[config.mk]
export PLATFORM = ihp-sg13g2
export DESIGN_NAME = sio_uart
export DESIGN_NICKNAME = d
export VERILOG_FILES = /design/src/rtl/sio_pkg.sv /design/src/rtl/sio_rx.sv /design/src/rtl/sio_tx.sv /design/src/rtl/sio_uart.sv
export SDC_FILE = /design/constraint.sdc
export NUM_CORES = 1
export LEC_CHECK = 0
export BUFFER_PORTS_ARGS = -buffer_cell sg13g2_buf_2
export CORE_ASPECT_RATIO = 2
export CORE_UTILIZATION = 55
export CTS_BUF_LIST = sg13g2_buf_8 sg13g2_buf_16
export CTS_CLUSTER_SIZE = 4
export DETAILED_ROUTE_END_ITERATION = 8
export PLACE_DENSITY = 0.78
export SLEW_MARGIN = 10
export SYNTH_ARGS = -nofsm -noshare
export SYNTH_HDL_FRONTEND = slang
export SYNTH_SLANG_ARGS = --single-unit
[constraint.sdc]
create_clock -name CLK -period 1.1 [get_ports CLK]
set_input_delay 0.165 -clock CLK [delete_from_list [all_inputs] [get_ports CLK]]
set_output_delay 0.165 -clock CLK [all_outputs]
set_load 0.01 [all_outputs]
[src/rtl/sio_pkg.sv]
// Shared definitions for the SIO UART: FSM state encoding, STATUS bit
// positions and the default bit period.
package sio_pkg;

   localparam int CLKS_PER_BIT_DEF = 16;

   typedef enum logic [1:0] {
      ST_IDLE  = 2'd0,
      ST_START = 2'd1,
      ST_DATA  = 2'd2,
      ST_STOP  = 2'd3
   } sio_state_e;

   localparam int STAT_TX_BUSY   = 0;
   localparam int STAT_RX_VALID  = 1;
   localparam int STAT_OVERRUN   = 2;
   localparam int STAT_FRAME_ERR = 3;

endpackage

[src/rtl/sio_rx.sv]
// SIO receiver: synchronizes RXD, mid-bit samples an 8N1 frame and reports
// a one-cycle completion (good stop bit) or framing-error pulse.
module sio_rx
   import sio_pkg::*;
#(
   parameter int CLKS_PER_BIT = CLKS_PER_BIT_DEF
)
(
   input  logic       CLK,
   input  logic       nRESET,
   input  logic       RXD,
   output logic       rx_done,
   output logic       rx_ferr,
   output logic [7:0] rx_byte
);

   localparam int             CW       = $clog2(CLKS_PER_BIT);
   localparam logic [CW-1:0]  CNT_LAST = CW'(CLKS_PER_BIT - 1);
   localparam logic [CW-1:0]  CNT_HALF = CW'(CLKS_PER_BIT / 2 - 1);

   sio_state_e    state_q, state_d;
   logic [CW-1:0] cnt_q, cnt_d;
   logic [2:0]    bit_q, bit_d;
   logic [7:0]    shreg_q, shreg_d;
   logic          sync1_q, sync1_d;
   logic          sync2_q, sync2_d;
   logic          prev_q, prev_d;

   assign rx_byte = shreg_q;

   // State register; synchronizer and edge-detect flops reset to the idle level.
   always_ff @(posedge CLK) begin
      if (!nRESET) begin
         state_q <= ST_IDLE;
         cnt_q   <= '0;
         bit_q   <= '0;
         shreg_q <= '0;
         sync1_q <= 1'b1;
         sync2_q <= 1'b1;
         prev_q  <= 1'b1;
      end else begin
         state_q <= state_d;
         cnt_q   <= cnt_d;
         bit_q   <= bit_d;
         shreg_q <= shreg_d;
         sync1_q <= sync1_d;
         sync2_q <= sync2_d;
         prev_q  <= prev_d;
      end
   end

   // Next-state logic; only the synchronized line (sync2_q) is ever sampled.
   always_comb begin
      state_d = state_q;
      cnt_d   = cnt_q;
      bit_d   = bit_q;
      shreg_d = shreg_q;
      sync1_d = RXD;
      sync2_d = sync1_q;
      prev_d  = sync2_q;
      rx_done = 1'b0;
      rx_ferr = 1'b0;
      unique case (state_q)
         ST_IDLE: begin
            // A falling edge is required, so a line stuck low after a
            // framing error cannot start a new frame.
            if (prev_q && !sync2_q) begin
               cnt_d   = '0;
               state_d = ST_START;
            end
         end
         ST_START: begin
            if (cnt_q == CNT_HALF) begin
               cnt_d = '0;
               if (sync2_q) begin
                  state_d = ST_IDLE;
               end else begin
                  bit_d   = '0;
                  state_d = ST_DATA;
               end
            end else begin
               cnt_d = cnt_q + CW'(1);
            end
         end
         ST_DATA: begin
            if (cnt_q == CNT_LAST) begin
               cnt_d   = '0;
               shreg_d = {sync2_q, shreg_q[7:1]};
               bit_d   = bit_q + 3'd1;
               if (bit_q == 3'd7) state_d = ST_STOP;
            end else begin
               cnt_d = cnt_q + CW'(1);
            end
         end
         ST_STOP: begin
            if (cnt_q == CNT_LAST) begin
               cnt_d   = '0;
               rx_done = sync2_q;
               rx_ferr = !sync2_q;
               state_d = ST_IDLE;
            end else begin
               cnt_d = cnt_q + CW'(1);
            end
         end
         default: state_d = ST_IDLE;
      endcase
   end

endmodule

[src/rtl/sio_tx.sv]
// SIO transmitter: 8N1, LSB first, one byte per WR strobe while idle.
module sio_tx
   import sio_pkg::*;
#(
   parameter int CLKS_PER_BIT = CLKS_PER_BIT_DEF
)
(
   input  logic       CLK,
   input  logic       nRESET,
   input  logic       WR,
   input  logic [7:0] WR_DATA,
   output logic       TXD,
   output logic       tx_busy
);

   localparam int             CW       = $clog2(CLKS_PER_BIT);
   localparam logic [CW-1:0]  CNT_LAST = CW'(CLKS_PER_BIT - 1);

   sio_state_e    state_q, state_d;
   logic [CW-1:0] cnt_q, cnt_d;
   logic [2:0]    bit_q, bit_d;
   logic [7:0]    shreg_q, shreg_d;
   logic          txd_q, txd_d;

   assign TXD     = txd_q;
   assign tx_busy = (state_q != ST_IDLE);

   // State register; reset forces the line idle and aborts any frame.
   always_ff @(posedge CLK) begin
      if (!nRESET) begin
         state_q <= ST_IDLE;
         cnt_q   <= '0;
         bit_q   <= '0;
         shreg_q <= '0;
         txd_q   <= 1'b1;
      end else begin
         state_q <= state_d;
         cnt_q   <= cnt_d;
         bit_q   <= bit_d;
         shreg_q <= shreg_d;
         txd_q   <= txd_d;
      end
   end

   // Next-state logic; TXD is registered so it changes exactly on bit boundaries.
   always_comb begin
      state_d = state_q;
      cnt_d   = cnt_q;
      bit_d   = bit_q;
      shreg_d = shreg_q;
      txd_d   = txd_q;
      if (state_q == ST_IDLE) begin
         txd_d = 1'b1;
         if (WR) begin
            shreg_d = WR_DATA;
            cnt_d   = '0;
            bit_d   = '0;
            txd_d   = 1'b0;
            state_d = ST_START;
         end
      end else if (cnt_q != CNT_LAST) begin
         cnt_d = cnt_q + CW'(1);
      end else begin
         cnt_d = '0;
         unique case (state_q)
            ST_START: begin
               txd_d   = shreg_q[0];
               bit_d   = '0;
               state_d = ST_DATA;
            end
            ST_DATA: begin
               if (bit_q == 3'd7) begin
                  txd_d   = 1'b1;
                  state_d = ST_STOP;
               end else begin
                  shreg_d = {1'b0, shreg_q[7:1]};
                  txd_d   = shreg_q[1];
                  bit_d   = bit_q + 3'd1;
               end
            end
            ST_STOP: begin
               txd_d   = 1'b1;
               state_d = ST_IDLE;
            end
            default: state_d = ST_IDLE;
         endcase
      end
   end

endmodule

[src/rtl/sio_uart.sv]
// SIO UART top: independent TX and RX engines plus the CPU-visible receive
// buffer and STATUS flags.
module sio_uart
   import sio_pkg::*;
#(
   parameter int CLKS_PER_BIT = CLKS_PER_BIT_DEF
)
(
   input  logic       CLK,
   input  logic       nRESET,
   input  logic       WR,
   input  logic [7:0] WR_DATA,
   input  logic       RD,
   input  logic       RXD,
   output logic       TXD,
   output logic [7:0] RX_DATA,
   output logic [7:0] STATUS
);

   logic       tx_busy;
   logic       rx_done;
   logic       rx_ferr;
   logic [7:0] rx_byte;

   logic [7:0] rx_data_q, rx_data_d;
   logic       rx_valid_q, rx_valid_d;
   logic       overrun_q, overrun_d;
   logic       frame_err_q, frame_err_d;

   sio_tx #(.CLKS_PER_BIT(CLKS_PER_BIT)) u_tx (
      .CLK     (CLK),
      .nRESET  (nRESET),
      .WR      (WR),
      .WR_DATA (WR_DATA),
      .TXD     (TXD),
      .tx_busy (tx_busy)
   );

   sio_rx #(.CLKS_PER_BIT(CLKS_PER_BIT)) u_rx (
      .CLK     (CLK),
      .nRESET  (nRESET),
      .RXD     (RXD),
      .rx_done (rx_done),
      .rx_ferr (rx_ferr),
      .rx_byte (rx_byte)
   );

   assign RX_DATA = rx_data_q;

   // STATUS composition from the live TX state and the sticky RX flags.
   always_comb begin
      STATUS                 = 8'h00;
      STATUS[STAT_TX_BUSY]   = tx_busy;
      STATUS[STAT_RX_VALID]  = rx_valid_q;
      STATUS[STAT_OVERRUN]   = overrun_q;
      STATUS[STAT_FRAME_ERR] = frame_err_q;
   end

   // Receive buffer and flag registers.
   always_ff @(posedge CLK) begin
      if (!nRESET) begin
         rx_data_q   <= 8'h00;
         rx_valid_q  <= 1'b0;
         overrun_q   <= 1'b0;
         frame_err_q <= 1'b0;
      end else begin
         rx_data_q   <= rx_data_d;
         rx_valid_q  <= rx_valid_d;
         overrun_q   <= overrun_d;
         frame_err_q <= frame_err_d;
      end
   end

   // RD clears first, then any event this cycle sets its flag so a set wins.
   // A byte completing while RD acknowledges the old one replaces it cleanly.
   always_comb begin
      rx_data_d   = rx_data_q;
      rx_valid_d  = rx_valid_q;
      overrun_d   = overrun_q;
      frame_err_d = frame_err_q;
      if (RD) begin
         rx_valid_d  = 1'b0;
         overrun_d   = 1'b0;
         frame_err_d = 1'b0;
      end
      if (rx_done) begin
         if (!rx_valid_q || RD) begin
            rx_data_d  = rx_byte;
            rx_valid_d = 1'b1;
         end else begin
            overrun_d = 1'b1;
         end
      end
      if (rx_ferr) frame_err_d = 1'b1;
   end

endmodule

**Word level (Yosys, flattened, before mapping)**

Index checks and enable logic that the tools add are counted.
W data, S select, Z words.

- Flip-flop bits (word level): 49
- Input bits: 13
- Output and inout port bits: 17
- Logic and storage cells: 113

- Add/subtract/negate cells: 4
- Eq/ne operators: 22
- Mux-type cells: 50
- Reduce and logical (&&, ||, !) cells: 21

Operators by type and width:

| cell | number |
|---|---|
| $mux W8 | 5 |
| $mux W4 | 6 |
| $mux W3 | 7 |
| $mux W2 | 10 |
| $mux W1 | 16 |
| $ne A2 B1 Y1 const B | 7 |
| $pmux W3 S2 | 2 |
| $pmux W4 S3 | 1 |
| $reduce_and A4 Y1 | 3 |
| $add A4 B1 Y4 const B | 2 |
| $eq A2 B2 Y1 const B | 4 |
| $pmux W2 S4 | 1 |
| $reduce_bool A2 Y1 | 4 |
| $add A3 B1 Y3 const B | 2 |
| $eq A3 B3 Y1 const B | 2 |
| $reduce_and A2 Y1 | 3 |
| $reduce_and A5 Y1 | 1 |
| $eq A2 B1 Y1 const B | 2 |
| $eq A4 B3 Y1 const B | 1 |
| $eq A4 B4 Y1 const B | 1 |
| $logic_not A2 Y1 | 2 |
| $ne A2 B2 Y1 const B | 2 |
| $ne A4 B4 Y1 const B | 1 |
| $pmux W2 S2 | 1 |
| 10 further kinds | 11 |

**Longest topological paths before layout**

Gate-level depths: netlist (run 1).

- Word-level depth: 5
- Depth in mapped cells: 7
- Gate-level depth less buffers: 4

**Cells and area by module**

Synthesis (run 1) repeated with hierarchy kept, for this count alone.

- Cell total of the unflattened synthesis: 287
- Area, all modules: 4753.7 sq um

Modules (own cells, without submodules):

| module | times used | cells each | area each (sq um) | sequential area each (sq um) |
|---|---|---|---|---|
| sio_tx | 1 | 116 | 1934.1 | 881.8 |
| sio_rx | 1 | 114 | 1886.9 | 979.8 |
| sio_uart | 1 | 57 | 932.6 | 538.9 |

**Least setup slack after synthesis (run 1)**

OpenSTA, ideal clock, no wires.

- Kind: flip-flop to flip-flop
- Start point: register u_tx.cnt_q[0]
- End point: register u_tx.shreg_q[0]
- Library setup time: 127 ps
- Data arrival time: 865 ps
- Data required time: 973 ps
- Setup slack: 107 ps
- Stages on the path, launching flop included: 7
- Path buffers: 2
- Clock period less this slack: 993 ps
- Cells stage by stage: dfrbpq_1 and4_2 nand4_1 buf_4 and2_1 buf_4 o21ai_1

- Cells in the longest elaborated chain, start to end: 3

Ends and longest elaborated chain:

| item | line | source |
|---|---|---|
| start, declared | sio_tx.sv:20 | `logic [CW-1:0] cnt_q, cnt_d;` |
| start signal, assigned | sio_tx.sv:38 | `cnt_q <= cnt_d;` |
| $ne A4 B4 Y1 | sio_tx.sv:61 | `end else if (cnt_q != CNT_LAST) begin` |
| $ne A2 B1 Y1 (no line) | - |  |
| $reduce_and A4 Y1 (no line) | - |  |
| end signal, assigned | sio_tx.sv:40 | `shreg_q <= shreg_d;` |
| end, declared | sio_tx.sv:22 | `logic [7:0] shreg_q, shreg_d;` |

Every way passes these cells.
A chain may end at the register's enable or synchronous reset.

**Final worst setup path (run 1)**

- Start point: register u_tx.cnt_q[1]
- End point: register u_tx.shreg_q[4]

Same word-level chain as after synthesis.

==> results of run 1 <==
-- cell families (layout without fill, tap and decap cells) --
group | count (synthesis) | in the layout | share of synthesized area
simple gates | 127 | 127 | 0.246
flops | 49 | 49 | 0.519
buf+inv | 33 | 81 | 0.0600
other cells | 2 | 53 | 0.00314
mux | 9 | 9 | 0.0353
xor+xnor | 3 | 3 | 0.00941
compound gates | 64 | 64 | 0.127
-- worst paths after layout --
path	endpoint	start	cells past startpoint	slack, ps
setup / recovery	u_tx.shreg_q[4]$_SDFFE_PN0P_	u_tx.cnt_q[1]$_SDFFE_PN0P_	4	-6
hold / removal	overrun_q$_SDFF_PN0_	RD	2	120
setup reg to reg	u_tx.shreg_q[4]$_SDFFE_PN0P_	u_tx.cnt_q[1]$_SDFFE_PN0P_	4	-6
hold reg to reg	u_rx.prev_d$_SDFF_PN1_	u_rx.sync1_q$_SDFF_PN1_	1	280
-- per-layer routing --
| layer | vias up | share of wire | track usage |
|---|---|---|---|
| Metal1 | 1171 | - | - |
| Metal2 | 956 | 0.60 | 0.213 |
| Metal3 | 91 | 0.33 | 0.0833 |
| Metal4 | 0 | 0.072 | 0.00438 |
| Metal5 | - | 0 | 0 |
-- sequential cells by signal, indices dropped and copies added, names as in the netlist --
| register | count |
|---|---|
| u_rx.sync1_q | 1 |
| u_tx.state_q | 2 |
| u_rx.prev_d | 1 |
| u_tx.shreg_q | 8 |
| u_tx.TXD | 1 |
| u_rx.cnt_q | 4 |
| u_rx.prev_q | 1 |
| overrun_q | 1 |
| RX_DATA | 8 |
| frame_err_q | 1 |
| u_tx.bit_q | 3 |
| u_rx.bit_q | 3 |
| u_rx.rx_byte | 8 |
| rx_valid_q | 1 |
| u_rx.state_q | 2 |
| u_tx.cnt_q | 4 |
-- cells in the final DEF, fill, tap and decap left out, drive strengths merged, types with 2 or more instances in the layout --
cell type,synthesis,layout
nor2,20,20
nand2b,12,12
nand3,19,19
mux2,9,9
tielo,1,4
inv,8,15
tiehi,1,49
nor3,5,5
and3,3,3
dfrbpq,49,49
nor4,2,2
xnor2,3,3
nor2b,7,7
o21ai,33,33
nand2,33,33
nand3b,5,5
a21oi,26,26
and2,3,3
buf,25,66
a22oi,5,5
nand4,14,14
-- through the flow --
stage / hold WS [ps] / worst slack (ps) / setup TNS, ps / instance area [sq um] / total power, uW
after CTS: 112 / 21.6 / 0 / 5520 / 3720
after global routing: 112 / -34.2 / -104 / 5540 / 3810
after global placement: 261 / 97.0 / 0 / 5270 / 2640
after detailed placement: 263 / 33.7 / 0 / 5270 / 2640
after floorplan: 224 / 107 / 0 / 5000 / 2590
final: 124 / -6.21 / -6.21 / 5540 / 3700
-- where the power goes --
group	internal [uW]	switching, uW	total, uW
logic	61.2	103	164
registers	2440	19.3	2460
clock network	621	448	1070
total	3120	571	3700
-- layout make-up --
cell class,instances,area (sq um)
Fill cell,395,2490
Sequential cell,49,2400
Multi-Input combinational cell,203,1940
Timing Repair Buffer,57,515
Tie cell,53,385
Clock buffer,9,212
Inverter,8,43.5
Clock inverter,7,38.1
==> impl_metrics.yaml, run 1 <==
sta:
  fin_skew_ps: 2.69
  hold_viol: 0
  finalWorstSetupSlack_ps: -6.21
  maxSlewHeadroom: 0.913
  max_fanout_violation_count: 0
  fmaxAchievable_ghz: 0.904
  finalSetupViolCount: 1
  layout_worst_path_cycle_share: 1.01
  rsz_0062_raised_after_global_routing: "yes"
  finalMaxSlewViolations: 0
  finalCriticalPeriod_ps: 1110
  worst-slew-pin-transition_ps: 217
synthesis:
  syn_area_sq_um: 4630
  yosys_warnings: 1
  synth.distinct_cells: 30
  synth.top_cell.area_share: 0.519
  yosys.cell_count.top_type: "dfrbpq_1"
  synth-main-ff-cell: "dfrbpq_1"
  synth_seq_area_share: 0.519
  synth_largest_area_cell: "dfrbpq_1"
  synth.avg_cell_area_sq_um: 16.1
  ys_ff_latch: 49
  synth_common_cells: "dfrbpq_1, nand2_1, o21ai_1"
  post_synth_main_area_contributors: "dfrbpq_1, o21ai_1, nand2_1, a21oi_1, nand3_1"
  synthCells: 287
clock_tree:
  cts.reportedPaths.clkPinSlew_ps: 30
  clock-root-buffer: "buf_8"
  cts_repair_resize_count: 0
  cts.repair_timing.setup_buffer_count: 0
  cts_num_sinks: 49
  postCtsHoldBufs: 0
  clk-insertion-delay-late_ps: 170
  htree_num_levels: 3
  tritoncts_clock_tree: "built"
  max-clock-path-buffers: 2
  tritoncts.num_buffers: 9
route:
  num_vias: 2218
  dr_wl_metal4_microns: 559
  detail_route.wirelength.metal2_microns: 4670
  first_pass_iters: 5
  initial_drc_count: 163
  routed_wire_length_per_instance_microns: 20.2
  route.metal3.wl_microns: 2560
  via_density: 5.75
  routed_wirelength_microns: 7790
  route.detailed.drc: 0
  final_antenna_net_count: 0
setup_path:
  cp_slowest_cell: "and4_2"
  critical_path_buffers_and_inverters: 0
  cpLargestDelayFamily: "simple AND/OR/NAND/NOR gates"
  setup.worst_path.end_class: "flip-flop"
  crit_start_category: "flip-flop"
  critPathArrivalTime_ps: 1140
  required_ps: 1130
  worst-setup-path-type: "flip-flop to flip-flop"
  critical_path.cell_chain: "and4_2, nand4_1, and2_2, o21ai_1"
  timing.critical_path.slowest_cell_delay_ps: 240
  crit_path_max_fanout: 7
run_status:
  run_status: "complete, but fails checks"
  violations: "negative setup slack"
finish:
  antenna-diode-count: 0
  post-route-util: 0.690
  syn_to_final_growth_pct: 19.6
  layout.nets: 394
  layout-drive-gt1-share: 0.114
  layoutNonFillerInstCount: 386
floorplanning:
  fp.coreArea_sq_um: 8020
  fp.dieArea_sq_um: 16500
  floorplan.die.height_microns: 165
  io_count: 30
  site_rows: 33
  die_width_microns: 99.9
  nWellTaps: 0
  initial_utilization: 0.577
power:
  power.static_leakage_uw: 0.181
  p_per_area_nw_per_um2: 667
  vdd_ir_drop_max_mv: 5.44
global_routing:
  grt_pass1_wl_microns: 12900
  antenna_found_initial: 0
  first_global_vias: 2092
  grtUsageTotal: 0.0715
  global_route.overflow_total: 0
  maximum_number_of_pins_on_one_net_before_global_route_repair: 9
placed_design:
  routabilityCongestion: 0.462
  dp_hpwl_microns: 6090
  dp.cells: 370
  port-buffer-count: 25
run:
  max-cap-violations: 0
worst_hold_path:
  path_class_of_the_lowest_slack_min_delay_path: "input pin to flip-flop"
No activity file was read; power rests on OpenSTA's default activity.
==> run 2, diff against run 1 <==
--- a/config.mk
+++ b/config.mk
@@ -6,12 +6,13 @@
 export NUM_CORES = 1
 export LEC_CHECK = 0
 export BUFFER_PORTS_ARGS = -buffer_cell sg13g2_buf_2
+export CELL_PAD_IN_SITES_DETAIL_PLACEMENT = 0
+export CELL_PAD_IN_SITES_GLOBAL_PLACEMENT = 1
 export CORE_ASPECT_RATIO = 2
-export CORE_UTILIZATION = 55
+export CORE_UTILIZATION = 46
 export CTS_BUF_LIST = sg13g2_buf_8 sg13g2_buf_16
-export CTS_CLUSTER_SIZE = 4
 export DETAILED_ROUTE_END_ITERATION = 8
-export PLACE_DENSITY = 0.78
+export PLACE_DENSITY_LB_ADDON = 0.1
 export SLEW_MARGIN = 10
 export SYNTH_ARGS = -nofsm -noshare
 export SYNTH_HDL_FRONTEND = slang
==> impl_metrics.yaml, run 2 (synthesis results as in run 1) <==
setup_path:
  reg2reg_setup_slack_ps: 70
  setup.worst_path.end_class: "flip-flop"
  crit-reg2reg-launch: "u_tx.cnt_q[1]$_SDFFE_PN0P_"
  critPathArrivalTime_ps: 1070
  worst-setup-path-type: "flip-flop to flip-flop"
  cpLargestDelayFamily: "simple AND/OR/NAND/NOR gates"
  crit_path_max_fanout: 7
  required_ps: 1140
  critical_path_buffers_and_inverters: 0
  timing.critical_path.slowest_cell_delay_ps: 230
  critical_path.cell_chain: "and4_2, nand4_1, and2_2, o21ai_1"
  crit_start_category: "flip-flop"
  cp_slowest_cell: "and4_2"
  worst_r2r_endpoint: "u_tx.shreg_q[3]$_SDFFE_PN0P_"
  reg2regPathDepth: 4
run:
  max-cap-violations: 0
route:
  routed_wirelength_microns: 8040
  num_vias: 2175
  final_antenna_net_count: 0
  initial_drc_count: 151
  routed_wire_length_per_instance_microns: 20.6
  via_density: 5.58
  route.detailed.drc: 0
  first_pass_iters: 4
placed_design:
  pre_cts_worst_setup_slack_ps: 58.7
  port-buffer-count: 25
  routabilityCongestion: 0.444
  dp.cells: 373
  dp_hpwl_microns: 6300
global_routing:
  global_route.overflow_total: 0
  use_metal3: 0.0748
  grt_pass1_wl_microns: 13300
  maximum_number_of_pins_on_one_net_before_global_route_repair: 9
  grt.busiest_layer: "Metal2"
  global_route_metal4_usage: 0
  first_global_vias: 2110
  antenna_found_initial: 0
  metal2_usage: 0.198
  grtUsageTotal: 0.0648
sta:
  worst-slew-pin-transition_ps: 211
  fmaxAchievable_ghz: 0.970
  finalCriticalPeriod_ps: 1030
  setup_total_negative_slack_ps: 0
  max_fanout_violation_count: 0
  rsz_0062_raised_after_global_routing: "no"
  finalWorstSetupSlack_ps: 69.1
  layout_worst_path_cycle_share: 0.937
  finalSetupViolCount: 0
  final.hold.worst_slack_ps: 123
  maxSlewHeadroom: 0.916
  fin_skew_ps: 2.76
  hold_viol: 0
  finalMaxSlewViolations: 0
clock_tree:
  tritoncts_clock_tree: "built"
  cts_num_sinks: 49
  clock-root-buffer: "buf_8"
  clk-insertion-delay-late_ps: 170
  tritoncts.num_buffers: 9
  max-clock-path-buffers: 2
  postCtsHoldBufs: 0
  cts.reportedPaths.clkPinSlew_ps: 30
  htree_num_levels: 3
floorplanning:
  floorplan.die.height_microns: 177
  fp.dieArea_sq_um: 18700
  io_count: 30
  initial_utilization: 0.469
  site_rows: 37
  nWellTaps: 0
  fp.coreArea_sq_um: 9870
  die_width_microns: 106
finish:
  layoutNonFillerInstCount: 390
  layout.nets: 398
  register_area_sq_um: 2400
  layout.cells.most_common: "tiehi"
  layout-drive-gt1-share: 0.121
  syn_to_final_growth_pct: 20.1
  fillers: 593
  antenna-diode-count: 0
  multi_input_area_sq_um: 1940
  mostFrequentLayoutCells: "tiehi, dfrbpq_1, nand2_1, o21ai_1"
run_status:
  run_status: "completed"
worst_hold_path:
  hold-path-endpoint: "overrun_q$_SDFF_PN0_"
  hold_path.startpoint: "RD"
  path_class_of_the_lowest_slack_min_delay_path: "input pin to flip-flop"
  hold_depth: 2
power:
  vdd_ir_drop_max_mv: 5.76
  power.static_leakage_uw: 0.285
  p_per_area_nw_per_um2: 667
## run 2: cell type report
type | instances | share of cell area
Clock inverter | 7 | 0.00686
Inverter | 8 | 0.00784
Clock buffer | 9 | 0.0382
Sequential cell | 49 | 0.432
Timing Repair Buffer | 61 | 0.0963
Tie cell | 53 | 0.0692
Multi-Input combinational cell | 203 | 0.349
## run 2: power by group
part	switching, uW	internal [uW]	total, uW
logic	105	68.2	174
clock network	451	621	1070
registers	18.9	2440	2460
## run 2: how the worst max path moves through the flow
stage          depth (start not counted)                          from  slack, ps                           end
2_1_floorplan                          6    u_tx.cnt_q[0]$_SDFFE_PN0P_        110  u_tx.shreg_q[0]$_SDFFE_PN0P_
6_report                               4    u_tx.cnt_q[1]$_SDFFE_PN0P_         70  u_tx.shreg_q[3]$_SDFFE_PN0P_
5_1_grt                                4    u_tx.cnt_q[1]$_SDFFE_PN0P_          3  u_tx.shreg_q[1]$_SDFFE_PN0P_
3_3_place_gp                           5    u_tx.cnt_q[1]$_SDFFE_PN0P_         90  u_tx.shreg_q[7]$_SDFFE_PN0P_
3_5_place_dp                           5    u_tx.cnt_q[1]$_SDFFE_PN0P_         60  u_tx.shreg_q[3]$_SDFFE_PN0P_
4_1_cts                                4  u_tx.state_q[1]$_SDFFE_PN0P_         40                     STATUS[0]
## run 2: metal layers
layer / vias to the layer above / wire length [microns]
Metal1: 1179 / -
Metal2: 925 / 5080
Metal3: 71 / 2530
Metal4: 0 / 430
Metal5: - / 0
## run 2: timing repair
action                     4_1_cts  5_1_grt
setup endpoints to repair        1        7
setup buffers                    0        1
pin swaps                        0        2
gates resized for setup          1        3
## run 2: through the flow
step,utilization,instance area [sq um],power (uW)
after floorplan,-,5000,2590
after global placement,0.536,5290,2650
after detailed placement,0.536,5290,2650
after CTS,0.562,5540,3740
after global routing,0.563,5560,3850
final,0.563,5560,3710
